Note: the PDK is modified. The flow below ran on ASAP7 with modified .lib files, in which the cells' delays, pin capacitances and power were randomly rescaled. The results are therefore not those of the original ASAP7. The other PDK files (.lef, .gds, wire RC) are unchanged.

`src/rtl/branch_pred_ctrl.sv`:
```
// branch_pred_ctrl
//   Direction predictor and resolution tracker for the 5-stage MIPS pipeline.
//   A PC-indexed pattern history table (PHT) of 2-bit saturating counters is
//   read combinationally in ID. The prediction travels with the branch into
//   EX, where it is compared against the resolved direction. Each EX branch
//   commits exactly once, training the PHT and updating the statistics.
//
// Ports
//   clk, rst          clock, synchronous active-high reset
//   stallD, stallE    ID / EX stage held this cycle
//   flushE            EX stage bubbled by the hazard unit
//   branchD, pcD      ID instruction is a conditional branch, and its PC
//   actual_takeE      resolved direction of the EX branch
//   pred_takeD        predicted direction for the ID branch
//   branch_validE     EX stage holds a predicted branch
//   pred_takeE        prediction carried with the EX branch
//   mispredictE       EX branch prediction was wrong (not gated by stallE)
//   branch_cnt        resolved branches since reset (saturating)
//   mispred_cnt       mispredicted branches since reset (saturating)
module branch_pred_ctrl #(
    parameter int         IDX_W    = 6,
    parameter logic [1:0] INIT_CNT = 2'b01
) (
    input  logic        clk,
    input  logic        rst,
    input  logic        stallD,
    input  logic        stallE,
    input  logic        flushE,
    input  logic        branchD,
    input  logic [31:0] pcD,
    input  logic        actual_takeE,
    output logic        pred_takeD,
    output logic        branch_validE,
    output logic        pred_takeE,
    output logic        mispredictE,
    output logic [31:0] branch_cnt,
    output logic [31:0] mispred_cnt
);

    localparam int ENTRIES = 2 ** IDX_W;
    localparam logic [31:0] CNT_MAX = 32'hFFFF_FFFF;

    logic [1:0]       pht [ENTRIES];
    logic [IDX_W-1:0] idx_d;
    logic [IDX_W-1:0] idx_e;
    logic             valid_e;
    logic             pred_e;
    logic             commit;

    // Only the word-aligned index bits of the PC address the table.
    logic unused_pc;
    assign unused_pc = ^{pcD[31:IDX_W+2], pcD[1:0]};

    assign idx_d       = pcD[IDX_W+1:2];
    assign pred_takeD  = branchD & pht[idx_d][1];

    assign branch_validE = valid_e;
    assign pred_takeE    = pred_e & valid_e;
    assign mispredictE   = valid_e & (pred_e ^ actual_takeE);

    // A flushed EX branch still commits: the flush only affects what enters EX.
    assign commit = valid_e & ~stallE;

    // D->E pipeline register
    always_ff @(posedge clk) begin
        if (rst) begin
            valid_e <= 1'b0;
            pred_e  <= 1'b0;
            idx_e   <= '0;
        end else if (flushE) begin
            valid_e <= 1'b0;
        end else if (!stallE) begin
            if (stallD) begin
                valid_e <= 1'b0;
            end else begin
                valid_e <= branchD;
                pred_e  <= pred_takeD;
                // pcD is meaningless without a branch; keep it out of state.
                if (branchD) begin
                    idx_e <= idx_d;
                end
            end
        end
    end

    // PHT training; no bypass, so ID sees the update one cycle later.
    always_ff @(posedge clk) begin
        if (rst) begin
            for (int i = 0; i < ENTRIES; i++) begin
                pht[i] <= INIT_CNT;
            end
        end else if (commit) begin
            if (actual_takeE) begin
                if (pht[idx_e] != 2'b11) begin
                    pht[idx_e] <= pht[idx_e] + 2'b01;
                end
            end else begin
                if (pht[idx_e] != 2'b00) begin
                    pht[idx_e] <= pht[idx_e] - 2'b01;
                end
            end
        end
    end

    // Statistics
    always_ff @(posedge clk) begin
        if (rst) begin
            branch_cnt  <= '0;
            mispred_cnt <= '0;
        end else if (commit) begin
            if (branch_cnt != CNT_MAX) begin
                branch_cnt <= branch_cnt + 32'd1;
            end
            if (mispredictE && (mispred_cnt != CNT_MAX)) begin
                mispred_cnt <= mispred_cnt + 32'd1;
            end
        end
    end

endmodule
```
`config.mk`:
```
export PLATFORM = asap7
export DESIGN_NAME = branch_pred_ctrl
export DESIGN_NICKNAME = d
export VERILOG_FILES = /design/src/rtl/branch_pred_ctrl.sv
export SDC_FILE = /design/constraint.sdc
export NUM_CORES = 1
export LEC_CHECK = 0
export BC_NLDM_LIB_FILES = /design/modified/asap7sc7p5t_AO_RVT_FF_nldm_211120.lib /design/modified/asap7sc7p5t_INVBUF_RVT_FF_nldm_220122.lib /design/modified/asap7sc7p5t_OA_RVT_FF_nldm_211120.lib /design/modified/asap7sc7p5t_SIMPLE_RVT_FF_nldm_211120.lib /design/modified/asap7sc7p5t_SEQ_RVT_FF_nldm_220123.lib
export BUFFER_PORTS_ARGS = -buffer_cell BUFx2_ASAP7_75t_R
export CORE_ASPECT_RATIO = 0.8
export CORE_MARGIN = 0.5
export CORE_UTILIZATION = 58
export CORNER = BC
export DETAILED_ROUTE_END_ITERATION = 10
export MAX_ROUTING_LAYER = M5
export PLACE_DENSITY_LB_ADDON = 0.12
export RECOVER_POWER = 25
export SKIP_CTS_REPAIR_TIMING = 1
export SYNTH_ARGS = -nofsm -noshare
export SYNTH_HDL_FRONTEND = slang
export SYNTH_SLANG_ARGS = --single-unit
export TNS_END_PERCENT = 10
```
`constraint.sdc`:
```
# times in ps, capacitances in fF
create_clock -name clk -period 250 [get_ports clk]
set_input_delay 12.5 -clock clk [delete_from_list [all_inputs] [get_ports clk]]
set_output_delay 12.5 -clock clk [all_outputs]
set_load 2 [all_outputs]
```
`asap7_excerpts/config.mk`:
```
# Some lines of asap7/config.mk
# The design's config.mk overrides what is set with ?=.
export DONT_USE_CELLS          = *x1p*_ASAP7* *xp*_ASAP7*
export DONT_USE_CELLS          += SDF* ICG*
export IO_PLACER_H             ?= M4
export IO_PLACER_V             ?= M5
export PLACE_DENSITY ?= 0.60
export MIN_ROUTING_LAYER       ?= M2
export MIN_CLK_ROUTING_LAYER   ?= M4
export MAX_ROUTING_LAYER       ?= M7
```
`asap7_excerpts/tech.lef`:
```
# Some lines of asap7/lef/asap7_tech_1x_201209.lef
LAYER M1
  TYPE ROUTING ;
  DIRECTION VERTICAL ;
  PITCH 0.036 ;
  WIDTH 0.018 ;
END M1
LAYER M2
  TYPE ROUTING ;
  DIRECTION HORIZONTAL ;
  WIDTH 0.018 ;
  PITCH 0.045 0.036 ;
END M2
LAYER M3
  TYPE ROUTING ;
  DIRECTION VERTICAL ;
  PITCH 0.036 ;
  WIDTH 0.018 ;
END M3
LAYER M4
  TYPE ROUTING ;
  DIRECTION HORIZONTAL ;
  PITCH 0.048 ;
  WIDTH 0.024 ;
END M4
LAYER M5
  TYPE ROUTING ;
  DIRECTION VERTICAL ;
  PITCH 0.048 ;
  WIDTH 0.024 ;
END M5
LAYER M6
  TYPE ROUTING ;
  DIRECTION HORIZONTAL ;
  PITCH 0.064 ;
  WIDTH 0.032 ;
END M6
LAYER M7
  TYPE ROUTING ;
  DIRECTION VERTICAL ;
  PITCH 0.064 ;
  WIDTH 0.032 ;
  TYPE ROUTING ;
  DIRECTION VERTICAL ;
END M7
# Some lines of asap7/lef/asap7sc7p5t_28_R_1x_220121a.lef
SITE asap7sc7p5t
  CLASS CORE ;
  SIZE 0.054 BY 0.270 ;
END asap7sc7p5t
```
`asap7_excerpts/setRC.tcl`:
```
# Some lines of asap7/setRC.tcl
# kohm/um and fF/um, for estimates until the routed wires are extracted.
set_layer_rc -layer M2 -resistance 4.62311E-02 -capacitance 1.84542E-01
set_layer_rc -layer M3 -resistance 3.63251E-02 -capacitance 1.53955E-01
set_layer_rc -layer M4 -resistance 2.03083E-02 -capacitance 1.89434E-01
set_layer_rc -layer M5 -resistance 1.93005E-02 -capacitance 1.71593E-01
set_layer_rc -layer M6 -resistance 1.18619E-02 -capacitance 1.76146E-01
set_layer_rc -layer M7 -resistance 1.25311E-02 -capacitance 1.47030E-01
set_wire_rc -signal -resistance 3.23151E-02 -capacitance 1.73323E-01
set_wire_rc -clock -resistance 5.13971E-02 -capacitance 1.44549E-01
```
`asap7_excerpts/modified/cells.lib`:
```
/* modified .lib (not the original values) */
/* An excerpt, not the whole library; the values are the modified ones that the flow read. It holds,
   for a selection of cell families, the type with the most instances after synthesis of the first
   run. It also covers part of the worst setup path after layout of the first run. Some of that
   path's arcs have their delay table, with only the index points near the path's slews and loads.
   Of an arc's conditions, only those that set its delay on the path are kept. The other tables are
   samples, cut to their first index points. Units and nominal conditions, the same in each file,
   are given once. Other cells, attributes and tables are omitted. */
/* /design/modified/asap7sc7p5t_AO_RVT_FF_nldm_211120.lib (modified) */
library (asap7sc7p5t_AO_RVT_FF_nldm_211120) {
  delay_model : table_lookup;
  capacitive_load_unit (1,ff);
  leakage_power_unit : "1pW";
  time_unit : "1ps";
  voltage_unit : "1V";
  input_threshold_pct_fall : 50;
  input_threshold_pct_rise : 50;
  nom_voltage : 0.77;
  output_threshold_pct_fall : 50;
  output_threshold_pct_rise : 50;
  slew_lower_threshold_pct_fall : 10;
  slew_lower_threshold_pct_rise : 10;
  slew_upper_threshold_pct_fall : 90;
  slew_upper_threshold_pct_rise : 90;
  lu_table_template (delay_template_7x7_x1) {
    variable_1 : input_net_transition;
    variable_2 : total_output_net_capacitance;
  }
  cell (AO21x1_ASAP7_75t_R) {
    area : 0.08748;
    leakage_power () {
      value : 78.7345;
    }
    pin (Y) {
      direction : output;
      function : "(A1 * A2) + (B)";
      max_capacitance : 46.08;
      timing () {
        related_pin : "B";
        timing_sense : positive_unate;
        timing_type : combinational;
        when : "(!A1 * A2)";
        cell_fall (delay_template_7x7_x1) {
          index_1 ("5, 10, 20");
          index_2 ("0.72, 1.44, 2.88");
          values ( \
            "10.1904, 11.6749, 14.2537", \
            "10.9485, 12.4341, 15.0053", \
            "12.3687, 13.8691, 16.4558" \
          );
        }
      }
    }
    pin (A1) {
      direction : input;
      capacitance : 0.688209;
    }
    pin (A2) {
      direction : input;
      capacitance : 0.703932;
    }
    pin (B) {
      direction : input;
      capacitance : 0.704254;
    }
  }
}
/* /design/modified/asap7sc7p5t_INVBUF_RVT_FF_nldm_220122.lib (modified) */
library (asap7sc7p5t_INVBUF_RVT_FF_nldm_211120) {
  lu_table_template (delay_template_7x7_x1) {
    variable_1 : input_net_transition;
    variable_2 : total_output_net_capacitance;
  }
  cell (BUFx12f_ASAP7_75t_R) {
    area : 0.26244;
    pin (Y) {
      direction : output;
      function : "A";
      max_capacitance : 368.64;
      timing () {
        related_pin : "A";
        timing_sense : positive_unate;
        timing_type : combinational;
        cell_rise (delay_template_7x7_x1) {
          index_1 ("20, 40, 80");
          index_2 ("5.76, 11.52");
          values ( \
            "15.7783, 17.655", \
            "19.1883, 21.0962", \
            "23.5832, 25.5927" \
          );
        }
      }
    }
    pin (A) {
      direction : input;
      capacitance : 2.73184;
    }
  }
  cell (BUFx2_ASAP7_75t_R) {
    area : 0.0729;
    leakage_power () {
      value : 63.4944;
    }
    pin (Y) {
      direction : output;
      function : "A";
      max_capacitance : 92.16;
    }
    pin (A) {
      direction : input;
      capacitance : 0.605894;
    }
  }
  cell (INVx1_ASAP7_75t_R) {
    area : 0.04374;
    leakage_power () {
      value : 45.6627;
    }
    pin (Y) {
      direction : output;
      function : "!A";
      max_capacitance : 46.08;
      timing () {
        related_pin : "A";
        timing_sense : negative_unate;
        timing_type : combinational;
        cell_rise (delay_template_7x7_x1) {
          index_1 ("5, 10");
          index_2 ("0.72, 1.44, 2.88");
          values ( \
            "3.24328, 4.47649, 6.89132", \
            "4.16623, 5.52662, 7.93057" \
          );
        }
      }
    }
    pin (A) {
      direction : input;
      capacitance : 0.656367;
    }
  }
}
/* /design/modified/asap7sc7p5t_OA_RVT_FF_nldm_211120.lib (modified) */
library (asap7sc7p5t_OA_RVT_FF_nldm_211120) {
  lu_table_template (delay_template_7x7_x1) {
    variable_1 : input_net_transition;
    variable_2 : total_output_net_capacitance;
  }
  power_lut_template (power_template_7x7_x1) {
    variable_1 : input_transition_time;
    variable_2 : total_output_net_capacitance;
  }
  cell (OA21x2_ASAP7_75t_R) {
    area : 0.10206;
    leakage_power () {
      value : 76.9554;
    }
    pin (Y) {
      direction : output;
      function : "(A1 * B) + (A2 * B)";
      max_capacitance : 92.16;
      timing () {
        related_pin : "A2";
        timing_sense : positive_unate;
        timing_type : combinational;
        cell_rise (delay_template_7x7_x1) {
          index_1 ("40, 80, 160");
          index_2 ("1.44, 2.88");
          values ( \
            "21.2047, 23.5953", \
            "25.7498, 28.18", \
            "31.3936, 34.0388" \
          );
        }
      }
      internal_power () {
        related_pin : "B";
        when : "(!A1 * A2)";
        rise_power (power_template_7x7_x1) {
          index_1 ("5, 10");
          index_2 ("1.44, 2.88");
          values ( \
            "0.210045, 0.219765", \
            "0.204337, 0.213413" \
          );
        }
      }
    }
    pin (A1) {
      direction : input;
      capacitance : 0.649275;
    }
    pin (A2) {
      direction : input;
      capacitance : 0.680915;
    }
    pin (B) {
      direction : input;
      capacitance : 0.668137;
    }
  }
}
/* /design/modified/asap7sc7p5t_SIMPLE_RVT_FF_nldm_211120.lib (modified) */
library (asap7sc7p5t_SIMPLE_RVT_FF_nldm_250407) {
  lu_table_template (delay_template_7x7) {
    variable_1 : input_net_transition;
    variable_2 : total_output_net_capacitance;
  }
  power_lut_template (power_template_7x7) {
    variable_1 : input_transition_time;
    variable_2 : total_output_net_capacitance;
  }
  cell (AND2x2_ASAP7_75t_R) {
    area : 0.08748;
    pin (Y) {
      direction : output;
      function : "(A * B)";
      max_capacitance : 92.16;
      timing () {
        related_pin : "A";
        timing_sense : positive_unate;
        timing_type : combinational;
        cell_rise (delay_template_7x7) {
          index_1 ("5, 10, 20, 40");
          index_2 ("1.44, 2.88");
          values ( \
            "10.8483, 12.7058", \
            "11.5723, 13.4281", \
            "12.8646, 14.7302", \
            "14.7232, 16.6257" \
          );
        }
      }
    }
    pin (A) {
      direction : input;
      capacitance : 0.735185;
    }
    pin (B) {
      direction : input;
      capacitance : 0.750114;
    }
  }
  cell (AND3x1_ASAP7_75t_R) {
    area : 0.08748;
    cell_leakage_power : 47.7169;
    leakage_power () {
      value : 47.7169;
    }
    pin (Y) {
      direction : output;
      function : "(A * B * C)";
      max_capacitance : 46.08;
    }
    pin (A) {
      direction : input;
      capacitance : 0.849319;
    }
    pin (B) {
      direction : input;
      capacitance : 0.796181;
    }
    pin (C) {
      direction : input;
      capacitance : 0.839042;
    }
  }
  cell (NAND2x1_ASAP7_75t_R) {
    area : 0.08748;
    cell_leakage_power : 53.3066;
    leakage_power () {
      value : 53.3066;
    }
    pin (Y) {
      direction : output;
      function : "(!A) + (!B)";
      max_capacitance : 46.08;
      timing () {
        related_pin : "A";
        timing_sense : negative_unate;
        timing_type : combinational;
        cell_rise (delay_template_7x7) {
          index_1 ("5, 10");
          index_2 ("0.72, 1.44");
          values ( \
            "5.58356, 7.02518", \
            "6.76367, 8.2139" \
          );
        }
      }
      internal_power () {
        related_pin : "B";
        rise_power (power_template_7x7) {
          index_1 ("5, 10, 20");
          index_2 ("0.72, 1.44, 2.88");
          values ( \
            "0.251222, 0.274667, 0.296119", \
            "0.22913, 0.24947, 0.27313", \
            "0.221319, 0.233488, 0.249813" \
          );
        }
      }
    }
    pin (A) {
      direction : input;
      capacitance : 1.35951;
    }
    pin (B) {
      direction : input;
      capacitance : 1.36149;
    }
  }
  cell (NOR2x1_ASAP7_75t_R) {
    area : 0.08748;
    cell_leakage_power : 44.9554;
    leakage_power () {
      value : 44.9554;
    }
    pin (Y) {
      direction : output;
      function : "(!A * !B)";
      max_capacitance : 46.08;
      timing () {
        related_pin : "B";
        timing_sense : negative_unate;
        timing_type : combinational;
        cell_fall (delay_template_7x7) {
          index_1 ("5, 10, 20");
          index_2 ("0.72, 1.44, 2.88");
          values ( \
            "3.22817, 4.24927, 6.19416", \
            "3.97249, 5.0805, 7.04435", \
            "4.93376, 6.39884, 8.74177" \
          );
        }
      }
    }
    pin (A) {
      direction : input;
      capacitance : 1.20928;
    }
    pin (B) {
      direction : input;
      capacitance : 1.22565;
    }
  }
  cell (OR3x1_ASAP7_75t_R) {
    area : 0.08748;
    cell_leakage_power : 56.7892;
    leakage_power () {
      value : 56.7892;
    }
    pin (Y) {
      direction : output;
      function : "(A) + (B) + (C)";
      max_capacitance : 46.08;
      timing () {
        related_pin : "A";
        timing_sense : positive_unate;
        timing_type : combinational;
        cell_rise (delay_template_7x7) {
          index_1 ("5, 10");
          index_2 ("0.72, 1.44");
          values ( \
            "6.29088, 7.60164", \
            "7.17709, 8.4895" \
          );
        }
      }
    }
    pin (A) {
      direction : input;
      capacitance : 0.732138;
    }
    pin (B) {
      direction : input;
      capacitance : 0.686769;
    }
    pin (C) {
      direction : input;
      capacitance : 0.72382;
    }
  }
  cell (XNOR2x2_ASAP7_75t_R) {
    area : 0.16038;
    cell_leakage_power : 149.734;
    leakage_power () {
      value : 149.734;
    }
    pin (Y) {
      direction : output;
      function : "(A * B) + (!A * !B)";
      max_capacitance : 92.16;
      timing () {
        related_pin : "B";
        timing_sense : negative_unate;
        timing_type : combinational;
        when : "!A";
        cell_fall (delay_template_7x7) {
          index_1 ("5, 10");
          index_2 ("1.44, 2.88, 5.76");
          values ( \
            "23.5776, 26.0685, 30.1495", \
            "24.7297, 27.2157, 31.2961" \
          );
        }
      }
    }
    pin (A) {
      direction : input;
      capacitance : 1.41773;
    }
    pin (B) {
      direction : input;
      capacitance : 1.32879;
    }
  }
}
/* /design/modified/asap7sc7p5t_SEQ_RVT_FF_nldm_220123.lib (modified) */
library (asap7sc7p5t_SEQ_RVT_FF_nldm_220123) {
  lu_table_template (delay_template_7x7) {
    variable_1 : input_net_transition;
    variable_2 : total_output_net_capacitance;
  }
  power_lut_template (passive_power_template_7x1) {
    variable_1 : input_transition_time;
  }
  cell (DFFHQNx1_ASAP7_75t_R) {
    area : 0.2916;
    leakage_power () {
      value : 125.079;
    }
    pin (QN) {
      direction : output;
      function : "IQN";
      max_capacitance : 46.08;
    }
    pin (CLK) {
      direction : input;
      capacitance : 0.767355;
      internal_power () {
        when : "(!D * !QN)";
        fall_power (passive_power_template_7x1) {
          index_1 ("5, 10, 20");
          values ( \
            "0.905123, 0.897817, 0.891314" \
          );
        }
      }
    }
    pin (D) {
      direction : input;
      capacitance : 0.913384;
    }
    ff (IQN,IQNN) {
      clocked_on : "CLK";
      next_state : "!D";
    }
  }
  cell (DFFHQNx2_ASAP7_75t_R) {
    area : 0.30618;
    pin (QN) {
      direction : output;
      function : "IQN";
      max_capacitance : 92.16;
      timing () {
        related_pin : "CLK";
        timing_sense : non_unate;
        timing_type : rising_edge;
        cell_rise (delay_template_7x7) {
          index_1 ("10, 20, 40");
          index_2 ("2.88, 5.76, 11.52");
          values ( \
            "26.4269, 30.0639, 35.9135", \
            "27.9534, 31.5758, 37.419", \
            "30.1733, 33.7953, 39.6386" \
          );
        }
      }
    }
    pin (CLK) {
      direction : input;
      capacitance : 0.76728;
    }
    pin (D) {
      direction : input;
      capacitance : 0.913683;
    }
    ff (IQN,IQNN) {
      clocked_on : "CLK";
      next_state : "!D";
    }
  }
}
```
The following results are with the modified .lib, not the original.
Use of the excerpt's cells after synthesis of the first run
{ "synth_cells_by_type": {"columns": ["lib_cell", "count", "area_um2"], "rows": [
  ["NAND2x1", 247, 21.608],
  ["DFFHQNx1", 206, 60.070],
  ["INVx1", 160, 6.998],
  ["OA21x2", 140, 14.288],
  ["AND3x1", 127, 11.110],
  ["AO21x1", 94, 8.223],
  ["BUFx2", 69, 5.030],
  ["OR3x1", 57, 4.986],
  ["AND2x2", 33, 2.887],
  ["NOR2x1", 22, 1.925],
  ["XNOR2x2", 19, 3.047],
  ["BUFx12f", 5, 1.312],
  ["other types (25)", 283, 34.015],
  ["all cells", 1462, 175.499]
]} }

Worst setup path after layout of the first run, arc by arc
Loads are pin plus wire capacitance. Wire resistance can move a delay away from a plain table lookup.
{ "layout_path_start": {"path_kind": "register to register", "launch_clock_arrival_ps": 74.0} }
{ "layout_path_arcs": {"columns": ["lib_cell", "pins", "edge_in_out", "input_wire_delay_ps", "in_slew_ps", "fanout", "load_cap_fF", "cell_delay_ps"], "rows": [
  ["DFFHQNx2", "CLK->QN", "rise->rise", 0.0, 13.2, 4, 5.50, 29.8],
  ["BUFx6f", "A->Y", "rise->rise", 0.7, 17.5, 16, 18.31, 19.3],
  ["BUFx12f", "A->Y", "rise->rise", 7.4, 32.8, 8, 8.58, 18.7],
  ["NOR2x1", "B->Y", "rise->fall", 0.6, 9.7, 1, 0.80, 4.0],
  ["AO21x1", "B->Y", "fall->fall", 0.1, 5.5, 1, 1.64, 12.0],
  ["AO222x2", "C2->Y", "fall->fall", 0.4, 8.2, 1, 1.89, 20.8],
  ["OAI21x1", "A1->Y", "fall->rise", 0.4, 8.8, 2, 1.89, 10.8],
  ["AO221x1", "C->Y", "rise->rise", 0.2, 15.5, 3, 3.18, 15.8],
  ["AND2x2", "A->Y", "rise->rise", 0.8, 16.9, 2, 2.18, 13.4],
  ["XNOR2x2", "B->Y", "rise->fall", 0.1, 8.0, 1, 1.32, 24.0],
  ["AOI21x1", "A2->Y", "fall->rise", 0.1, 7.9, 3, 4.39, 11.9],
  ["BUFx6f", "A->Y", "rise->rise", 0.2, 21.0, 24, 22.87, 21.5],
  ["OA21x2", "A2->Y", "rise->rise", 9.5, 40.7, 1, 1.26, 21.0]
]} }
{ "layout_path_end": {"t_arrival_ps": 317.7, "t_required_ps": 318.1, "slack_ps": 0.4} }

The following results are with the modified .lib, not the original.
==> impl_metrics.env, run 1 <==
export IMPL_outcome="finished, violations left"
export IMPL_violations="capacitance limit"
export IMPL_synthToLayoutAreaGrowth_pct=9.53
export IMPL_grt_busiest_layer="M2"
export IMPL_tritoncts="built"
export IMPL_firstDrtPassIters=4
export IMPL_grtUsagem4=0.0310
export IMPL_relSlewSlack=0.0273
export IMPL_critical_path_class="flip-flop to flip-flop"
export IMPL_synth_cells=1462
export IMPL_final_nets=1600
export IMPL_dp_final_hpwl_mm=2.62
export IMPL_wirelength_mm=3.93
export IMPL_viasPerCell=7.91
export IMPL_fmax_mhz=4010
export IMPL_io_buffers=80
export IMPL_power_mw=3.04
export IMPL_drv_cap=1
export IMPL_core_um2=298
export IMPL_htree_levels=1
export IMPL_rows=57
export IMPL_fin_crit_sh=0.998
export IMPL_rsz0062_at_grt="no"
export IMPL_crit_chain="BUFx6f, BUFx12f, NOR2x1, AO21x1, AO222x2, OAI21x1, AO221x1, AND2x2, XNOR2x2, AOI21x1, BUFx6f, OA21x2"
export IMPL_fillCellCount=1629
export IMPL_finalHoldViolCount=0
export IMPL_wl_m4_um=449
export IMPL_avgSynthCellArea_um2=0.120
export IMPL_yosysSeqAreaShare=0.342
export IMPL_place_ws_ps=2.76
export IMPL_critPathCaptureType="flip-flop"
export IMPL_die_area_um2=339
export IMPL_async_flop_share=0
export IMPL_cts_num_sinks=206
export IMPL_antenna_cells=0
export IMPL_ys_types=37
export IMPL_grt_max_degree=65
export IMPL_gr_usage_m2=0.357
export IMPL_wl_m2_mm=1.61
export IMPL_grt_pass1_wl_mm=5.89
export IMPL_cts_made_buffers=27
export IMPL_clockPowerShare=0.394
export IMPL_grt_use_total=0.175
export IMPL_p_int_mw=2.26
export IMPL_ys_warnings_count=1
export IMPL_final_util=0.644
export IMPL_drt_wirelength_per_cell_um=2.33
export IMPL_num_vias=13350
export IMPL_cp_max_fo=24
export IMPL_drt_initial_drc_count=357
export IMPL_initial_core_util=0.588
export IMPL_cts_max_path_buffers=3
export IMPL_worst_slack_ps=0.391
export IMPL_power_switching_mw=0.785
export IMPL_layout_drive_gt1_share=0.333
export IMPL_syn_cell_area_um2=175
export IMPL_clkTransAtPathRegs_ps=15
export IMPL_synth_area_leader_cell="DFFHQNx1"
export IMPL_drc_errors=0
export IMPL_clock_latency_ps=76
export IMPL_first_global_vias=11641
export IMPL_synth_area_leaders="DFFHQNx1 (34%), NAND2x1 (12%), OA21x2 (8.1%)"
export IMPL_setup_worst_path_start_class="flip-flop"
export IMPL_p_leak_nw=107
export IMPL_worst_slew_pin_slew_ps=311
export IMPL_period_minus_slack_ps=250
export IMPL_hp_class="input pin to flip-flop"
export IMPL_syn_num_nets=1501
export IMPL_synth_seq_cells=206
export IMPL_drv_slew=0
export IMPL_synth_top_area_share=0.342
export IMPL_gr_usage_m3=0.248
export IMPL_seqPwrFrac=0.510
export IMPL_io_pins=107
export IMPL_cts_root_buf="BUFx4"
export IMPL_dieHeight_um=16.6
export IMPL_p_per_area_mw_per_mm2=15800
export IMPL_overflow=0
export IMPL_vdd_drop_max_uv=5570
export IMPL_setup_tns_ps=0
export IMPL_finClkSkew_ps=6.17
export IMPL_ys_flop_type="DFFHQNx1"
export IMPL_wl_m3_mm=1.77
export IMPL_antenna_left=0
export IMPL_finalSetupViolCount=0
export IMPL_swShare=0.258
export IMPL_crit_required_ps=318
export IMPL_comb_power_share=0.096
export IMPL_crit_path_frequent_cell="BUFx6f"
export IMPL_crit_slowest_cell="DFFHQNx2"
export IMPL_critPathArrivalTime_ps=318
export IMPL_finalWeightedCongestion=0.648
export IMPL_critPathMaxStageDelay_ps=30
export IMPL_die_w_um=20.4
## registers in the layout, summed over array words and instances, names as in the netlist, named ones only
| register | count |
|---|---|
| pht | 128 |
| idx_e | 6 |
| branch_cnt | 32 |
| mispred_cnt | 32 |
| branch_validE | 1 |
| pred_e | 1 |
## layout make-up
type | count | area (um2) | area share
clock inverter | 2 | 0.175 | 0.000910
clock buffer | 40 | 6.37 | 0.0331
inverter | 162 | 7.12 | 0.0370
timing repair buffer | 166 | 15.5 | 0.0806
multi-input combinational | 998 | 99.6 | 0.518
tap | 114 | 3.32 | 0.0173
sequential | 206 | 60.1 | 0.313
## worst max-delay path: cells and delay by family (launching register included)
kind	cells	cell delay, ps
compound gates	6	92
xor+xnor	1	24
buf+inv	3	60
flops	1	30
simple gates	2	17
## cell usage in the layout (no fill, tap or decap), types with 4 or more instances in the layout
cell / synthesis / layout
BUFx8: 0 / 24
DFFHQNx1: 206 / 204
AND3x1: 127 / 127
OA211x2: 67 / 67
NAND2x1: 247 / 247
OAI21x1: 25 / 25
OR2x2: 35 / 35
BUFx2: 69 / 117
XNOR2x2: 19 / 19
BUFx12f: 5 / 7
AO33x2: 4 / 4
BUFx6f: 6 / 22
OR3x1: 57 / 56
BUFx3: 14 / 17
OR4x1: 12 / 12
NOR2x1: 22 / 22
AO21x1: 94 / 94
AO22x1: 65 / 65
OR5x1: 13 / 13
BUFx5: 0 / 10
AOI21x1: 6 / 6
OA21x2: 140 / 140
NOR3x1: 9 / 9
INVx1: 160 / 160
AND2x2: 33 / 33
AO222x2: 5 / 5
## stage by stage
step / hold slack (ps) / cell area (um2) / instances
floorplan: 15.3 / 175 / 1462
global placement: 23.9 / 182 / 1607
detailed placement: 24.9 / 182 / 1607
CTS: -51.4 / 188 / 1649
global route: 1.45 / 192 / 1688
finish: 4.78 / 192 / 1688
## final timing paths
path	startpoint	to	slack, ps	cells past startpoint
worst max-delay path	flip-flop	pht[49][1]$_SDFFCE_PN0P_	0.4	12
worst min-delay path	pcD[5]	idx_e[3]$_SDFFE_PP0P_	5	4
worst max register to register	flip-flop	pht[49][1]$_SDFFCE_PN0P_	0.4	12
worst min register to register	mispred_cnt[27]$_SDFFE_PP0P_	mispred_cnt[27]$_SDFFE_PP0P_	25	1
## power by group through the flow
stage / logic, mW / clock network, mW / registers (mW)
global placement: 0.272 / 0 / 1.60
detailed placement: 0.273 / 0 / 1.60
finish: 0.292 / 1.20 / 1.55
CTS: 0.274 / 1.20 / 1.55
global route: 0.301 / 1.25 / 1.55
floorplan: 0.231 / 0 / 1.60
## synth_stat cells, types with 2 or more instances
cell type,count
OR2x2,35
AND2x2,33
AO222x2,5
NOR3x1,9
OA21x2,140
OR5x1,13
DFFHQNx1,206
BUFx3,14
AO22x1,65
BUFx2,69
INVx2,2
AO221x1,3
AO33x2,4
OA211x2,67
BUFx4f,3
OA33x2,2
AO21x1,94
BUFx12f,5
OAI21x1,25
AO211x2,2
XNOR2x2,19
AND3x1,127
AOI211x1,3
INVx1,160
OR3x1,57
AOI21x1,6
BUFx6f,6
NOR2x1,22
NAND2x1,247
OR4x1,12
## logic make-up after synthesis
logic type,share of synthesized area
AND/OR/NAND/NOR,0.285
AO/OA/AOI/OAI,0.264
buffers and inverters,0.0906
flip-flops,0.342
XOR/XNOR,0.0183
## layer usage
| metal | share of wire | vias to the layer above |
|---|---|---|
| M7 | 0 | - |
| M6 | 0 | 0 |
| M5 | 0.025 | 0 |
| M4 | 0.11 | 107 |
| M3 | 0.45 | 810 |
| M2 | 0.41 | 7232 |
| M1 | - | 5201 |
No activity file was read; power rests on OpenSTA's default activity.
==> run 2, diff against run 1 <==
Settings changed: ABC_AREA set to 1.
The following results are with the modified .lib, not the original.
==> impl_metrics.env, run 2 <==
export IMPL_synth_commonest_cells="NOR2x1 (428), NOR3x1 (242), INVx1 (221), DFFHQNx1 (206), AOI21x1 (131)"
export IMPL_comb_power_share=0.124
export IMPL_cts_num_sinks=206
export IMPL_syn_num_nets=1832
export IMPL_cts_root_buf="BUFx8"
export IMPL_holdCritStartpoint="actual_takeE"
export IMPL_clockPowerShare=0.369
export IMPL_io_buffers=80
export IMPL_critPathArrivalTime_ps=304
export IMPL_htree_levels=1
export IMPL_dieHeight_um=18.3
export IMPL_cp_depth=18
export IMPL_dp_final_hpwl_mm=2.95
export IMPL_fin_area_um2=230
export IMPL_num_vias=14201
export IMPL_ys_flop_type="DFFHQNx1"
export IMPL_viasPerCell=7.14
export IMPL_yosysSeqAreaShare=0.276
export IMPL_core_um2=367
export IMPL_first_global_vias=12944
export IMPL_wirelength_mm=4.17
export IMPL_synthToLayoutAreaGrowth_pct=5.58
export IMPL_worst_slew_pin_slew_ps=179
export IMPL_fmax_mhz=4080
export IMPL_critPathCaptureType="flip-flop"
export IMPL_synth_top_area_share=0.276
export IMPL_final_cells=1990
export IMPL_antenna_cells=0
export IMPL_swShare=0.289
export IMPL_initial_core_util=0.592
export IMPL_grt_pass1_wl_mm=6.53
export IMPL_p_leak_nw=120
export IMPL_finalSetupViolCount=0
export IMPL_die_w_um=22.6
export IMPL_place_area_um2=222
export IMPL_worstPathBufferInverterCount=5
export IMPL_grt_max_degree=74
export IMPL_place_ws_ps=11.2
export IMPL_finalHoldViolCount=0
export IMPL_clkTransAtPathRegs_ps=17
export IMPL_synth_area_leader_cell="DFFHQNx1"
export IMPL_cpLargestDelayFamily="simple AND/OR/NAND/NOR gates"
export IMPL_fin_crit_sh=0.981
export IMPL_layout_drive_gt1_share=0.198
export IMPL_setup_worst_path_start_class="flip-flop"
export IMPL_ys_warnings_count=1
export IMPL_cts_max_path_buffers=3
export IMPL_drv_slew=0
export IMPL_rsz0062_at_grt="no"
export IMPL_overflow=0
export IMPL_p_int_mw=2.17
export IMPL_seqPwrFrac=0.507
export IMPL_rows=63
export IMPL_crit_chain="INVx5, AND2x2, NOR2x1, NOR3x1, NOR3x1, NOR3x1, NOR3x1, NOR2x2, NOR2x1, NOR2x1, NOR2x2, BUFx6f, BUFx6f, NOR2x2, INVx1, NOR2x1, NOR2x1, INVx2"
export IMPL_p_per_area_mw_per_mm2=13300
export IMPL_relSlewSlack=0.441
export IMPL_synth_cells=1793
export IMPL_crit_required_ps=308
export IMPL_r2r_cells=18
export IMPL_critical_path_class="flip-flop to flip-flop"
export IMPL_ys_types=34
export IMPL_outcome="finished clean"
export IMPL_drv_cap=0
export IMPL_mostFrequentLayoutCells="NOR2x1 (428), NOR3x1 (242), INVx1 (221), DFFHQNx1 (205), AOI21x1 (131)"
export IMPL_layout_commonest_cell="NOR2x1"
export IMPL_tritoncts="built"
export IMPL_drt_wirelength_per_cell_um=2.09
export IMPL_drc_errors=0
export IMPL_power_switching_mw=0.880
export IMPL_finalWeightedCongestion=0.661
export IMPL_synth_seq_cells=206
export IMPL_avgSynthCellArea_um2=0.121
export IMPL_hp_class="input pin to flip-flop"
export IMPL_worst_slack_ps=4.81
export IMPL_dp_cells=1938
export IMPL_critPathMaxStageDelay_ps=34
export IMPL_firstDrtPassIters=5
export IMPL_yosysMostFrequentCell="NOR2x1"
export IMPL_crit_slowest_cell="DFFHQNx1"
export IMPL_regMostFlops="pht"
export IMPL_grt_use_total=0.156
export IMPL_period_minus_slack_ps=245
export IMPL_synth_area_leaders="DFFHQNx1 (28%), NOR3x1 (18%), NOR2x1 (17%)"
export IMPL_largest_register_ffs=128
export IMPL_cp_max_fo=36
export IMPL_finClkSkew_ps=7.12
export IMPL_setup_tns_ps=0
export IMPL_syn_cell_area_um2=217
export IMPL_crit_path_frequent_cell="NOR2x1"
export IMPL_drt_initial_drc_count=256
export IMPL_largestRegisters="pht: 128 flops, branch_cnt: 32 flops, mispred_cnt: 32 flops"
export IMPL_cts_made_buffers=14
export IMPL_final_nets=1895
export IMPL_clock_latency_ps=66
export IMPL_die_area_um2=415
export IMPL_async_flop_share=0
export IMPL_io_pins=107
export IMPL_worstHoldPathCells=8
export IMPL_antenna_left=0
export IMPL_vdd_drop_max_uv=10800
[run 2: changes by cell type after synthesis, moves of 55 or more]
cell     change
INVx1       +61
NOR2x2      +59
NOR3x1     +233
NAND2x1    -139
OA21x2      -96
AND3x1      -59
OA211x2     -65
NOR2x1     +406
AOI21x1    +125
OR3x1       -55
AO22x1      -65
[run 2: kinds of logic (layout without fill, tap and decap cells)]
family,count (synthesis),in the layout,share of synthesized area
AND/OR/NAND/NOR,961,961,0.486
XOR/XNOR,2,2,0.00148
flip-flops,206,206,0.276
AO/OA/AOI/OAI,242,242,0.126
buffers and inverters,382,453,0.110
[run 2: path summary, 6_finish.rpt]
kind	end	slack (ps)
worst max-delay path	pht[45][1]$_SDFFCE_PN0P_	5
worst min-delay path	pht[42][1]$_SDFFCE_PN0P_	3
worst max register to register	pht[45][1]$_SDFFCE_PN0P_	5
worst min register to register	pht[50][0]$_SDFFCE_PN1P_	22
[run 2: power groups by stage]
stage | Sequential (mW) | Clock [mW] | Combinational, mW
6_report | 1.54 | 1.12 | 0.379
5_1_grt | 1.54 | 1.17 | 0.391
4_1_cts | 1.55 | 1.13 | 0.367
3_5_place_dp | 1.60 | 0 | 0.367
3_3_place_gp | 1.60 | 0 | 0.365
2_1_floorplan | 1.60 | 0 | 0.325
[run 2: layer usage]
metal	global-route usage	vias to the layer above	routed length [um]
M7	-	-	0
M6	-	0	0
M5	0.0154	0	77
M4	0.0181	98	298
M3	0.231	628	1970
M2	0.321	7716	1820
M1	-	5759	-
[run 2: per-stage QoR]
| stage | total power, mW | utilization | hold WS, ps |
|---|---|---|---|
| 2_1_floorplan | 1.93 | - | 18.6 |
| 3_5_place_dp | 1.97 | 0.604 | 22.0 |
| 4_1_cts | 3.05 | 0.619 | -35.9 |
| 6_report | 3.05 | 0.625 | 3.50 |
| 5_1_grt | 3.10 | 0.625 | 1.97 |
| 3_3_place_gp | 1.97 | 0.604 | 21.7 |
[run 2: worst min-delay path, cell delays in order]
cell and delay (ps):
BUFx2 11, INVx1 5, AND3x1 11, NOR3x1 5, OR3x2 17, NOR2x1 6
NOR2x1 4, INVx2 2
[run 2: layout make-up]
class | count | area (um2)
timing repair buffer | 156 | 14.2
fill | 1980 | 138
tap | 126 | 3.67
clock buffer | 20 | 4.96
sequential | 206 | 60.1
inverter | 273 | 12.8
multi-input combinational | 1205 | 133
clock inverter | 4 | 0.379
==> run 3, diff against run 2 <==
Settings changed: CORE_ASPECT_RATIO 0.8 to 1.4, RECOVER_POWER 25 to 100.
The following results are with the modified .lib, not the original.
==> impl_metrics.env, run 3 (synthesized netlist as in run 2, its figures left out) <==
export IMPL_layout_commonest_cell="NOR2x1"
export IMPL_mostFrequentLayoutCells="NOR2x1 (440), NOR3x1 (242), INVx1 (221), DFFHQNx1 (206), AOI21x1 (131)"
export IMPL_crit_required_ps=306
export IMPL_final_nets=1887
export IMPL_outcome="finished clean"
export IMPL_cts_root_buf="BUFx8"
export IMPL_initial_core_util=0.588
export IMPL_worst_slew_pin_slew_ps=252
export IMPL_place_ws_ps=10.2
export IMPL_wirelength_mm=4.39
export IMPL_cts_num_sinks=206
export IMPL_critPathMaxStageDelay_ps=33
export IMPL_finalSetupViolCount=0
export IMPL_antenna_left=0
export IMPL_cts_made_buffers=14
export IMPL_io_buffers=80
export IMPL_crit_chain="BUFx6f, NOR2x1, NOR3x1, NOR3x1, NOR2x1, NOR2x1, NOR3x1, NOR3x1, NOR2x2, NOR2x1, NOR2x1, NOR2x2, BUFx3, NOR2x2, INVx1, NOR2x1, NOR2x1, INVx2"
export IMPL_finalWeightedCongestion=0.641
export IMPL_crit_path_frequent_cell="NOR2x1"
export IMPL_wl_m3_mm=2.41
export IMPL_antenna_cells=0
export IMPL_critPathCaptureType="flip-flop"
export IMPL_finalHoldViolCount=0
export IMPL_fillCellCount=2062
export IMPL_viasPerCell=7.00
export IMPL_cp_max_fo=34
export IMPL_setup_tns_ps=0
export IMPL_seqPwrFrac=0.504
export IMPL_setup_worst_path_start_class="flip-flop"
export IMPL_cts_max_path_buffers=3
export IMPL_clockPowerShare=0.375
export IMPL_synthToLayoutAreaGrowth_pct=5.04
export IMPL_hp_class="input pin to flip-flop"
export IMPL_rsz0062_at_grt="yes"
export IMPL_firstDrtPassIters=6
export IMPL_final_util=0.617
export IMPL_cpLargestDelayFamily="simple AND/OR/NAND/NOR gates"
export IMPL_die_w_um=17.4
export IMPL_comb_power_share=0.121
export IMPL_core_um2=370
export IMPL_worst_slack_ps=1.72
export IMPL_worstPathBufferInverterCount=4
export IMPL_regMostFlops="pht"
export IMPL_clock_latency_ps=66
export IMPL_largest_register_ffs=128
export IMPL_largestRegisters="pht: 128 flops, branch_cnt: 32 flops, mispred_cnt: 32 flops"
export IMPL_vdd_drop_max_uv=10000
export IMPL_crit_slowest_cell="BUFx3"
export IMPL_fmax_mhz=4030
export IMPL_dp_final_hpwl_mm=3.06
export IMPL_period_minus_slack_ps=248
export IMPL_clkTransAtPathRegs_ps=17
export IMPL_critical_path_class="flip-flop to flip-flop"
export IMPL_critPathArrivalTime_ps=305
export IMPL_rows=84
export IMPL_die_area_um2=415
export IMPL_grt_max_degree=88
export IMPL_io_pins=107
export IMPL_drt_wirelength_per_cell_um=2.17
export IMPL_p_int_mw=2.19
export IMPL_grt_pass1_wl_mm=6.80
export IMPL_finClkSkew_ps=6.74
export IMPL_power_switching_mw=0.877
export IMPL_wl_m4_um=291
export IMPL_holdCritStartpoint="rst"
export IMPL_fin_area_um2=228
export IMPL_top_layer_used="M5"
export IMPL_num_vias=14167
export IMPL_overflow=0
export IMPL_wl_m2_mm=1.64
export IMPL_p_per_area_mw_per_mm2=13400
export IMPL_drt_initial_drc_count=173
export IMPL_fin_crit_sh=0.993
export IMPL_drv_cap=0
export IMPL_layout_drive_gt1_share=0.188
export IMPL_relSlewSlack=0.213
export IMPL_p_leak_nw=117
export IMPL_tritoncts="built"
export IMPL_grt_use_total=0.165
export IMPL_swShare=0.286
export IMPL_drv_slew=0
export IMPL_power_mw=3.07
export IMPL_drc_errors=0
export IMPL_htree_levels=1
export IMPL_first_global_vias=13404
export IMPL_place_area_um2=222
export IMPL_dieHeight_um=23.9
[run 3: cell count changes in the layout (fill, tap and decap cells not counted), moves of 2 or more]
| cell | before | now |
|---|---|---|
| NOR2x1 | 428 | 440 |
| NOR2x2 | 59 | 47 |
| BUFx6f | 26 | 18 |
| BUFx3 | 17 | 19 |
| BUFx5 | 5 | 7 |
| INVx5 | 3 | 1 |
[run 3: power groups by stage]
stage | clock network (mW) | registers [mW] | logic (mW)
finish | 1.15 | 1.55 | 0.372
global route | 1.19 | 1.54 | 0.383
CTS | 1.16 | 1.55 | 0.361
detailed placement | 0 | 1.60 | 0.360
global placement | 0 | 1.60 | 0.359
floorplan | 0 | 1.60 | 0.325
[run 3: area by class of cell]
| type | count | area, um2 | share of cell area |
|---|---|---|---|
| sequential | 206 | 60.1 | 0.263 |
| timing repair buffer | 148 | 12.4 | 0.0544 |
| clock inverter | 2 | 0.175 | 0.000766 |
| clock buffer | 22 | 5.31 | 0.0232 |
| multi-input combinational | 1205 | 133 | 0.581 |
| inverter | 273 | 12.8 | 0.0559 |
| tap | 168 | 4.90 | 0.0215 |
[run 3: metrics by stage]
step,hold slack (ps),instances
2_1_floorplan,18.6,1793
3_3_place_gp,21.5,1972
3_5_place_dp,21.6,1972
4_1_cts,-36.2,1996
5_1_grt,1.05,2024
6_report,3.74,2024
[run 3: worst paths after layout]
path	to	depth (start not counted)	slack (ps)
hold reg to reg	pht[19][0]$_SDFFCE_PN1P_	1	22
setup reg to reg	pht[46][1]$_SDFFCE_PN0P_	18	2
setup / recovery	pht[46][1]$_SDFFCE_PN0P_	18	2
hold / removal	mispred_cnt[26]$_SDFFE_PP0P_	5	4
[run 3: worst reg2reg max path, stage delays in order (launching register included)]
cell      delay [ps]
DFFHQNx1          29
BUFx6f            28
NOR2x1            33
NOR3x1             8
NOR3x1             8
NOR2x1             6
NOR2x1             6
NOR3x1             6
NOR3x1             8
NOR2x2             9
NOR2x1             9
NOR2x1             7
NOR2x2            15
BUFx3             34
NOR2x2            16
INVx1              6
NOR2x1             5
NOR2x1             6
INVx2              3
[run 3: routing by layer]
metal  up-vias  global-route usage
M4          42              0.0188
M1        5743                   -
M6           0                   -
M5           0              0.0171
M3         554               0.291
M2        7828               0.283
M7           -                   -
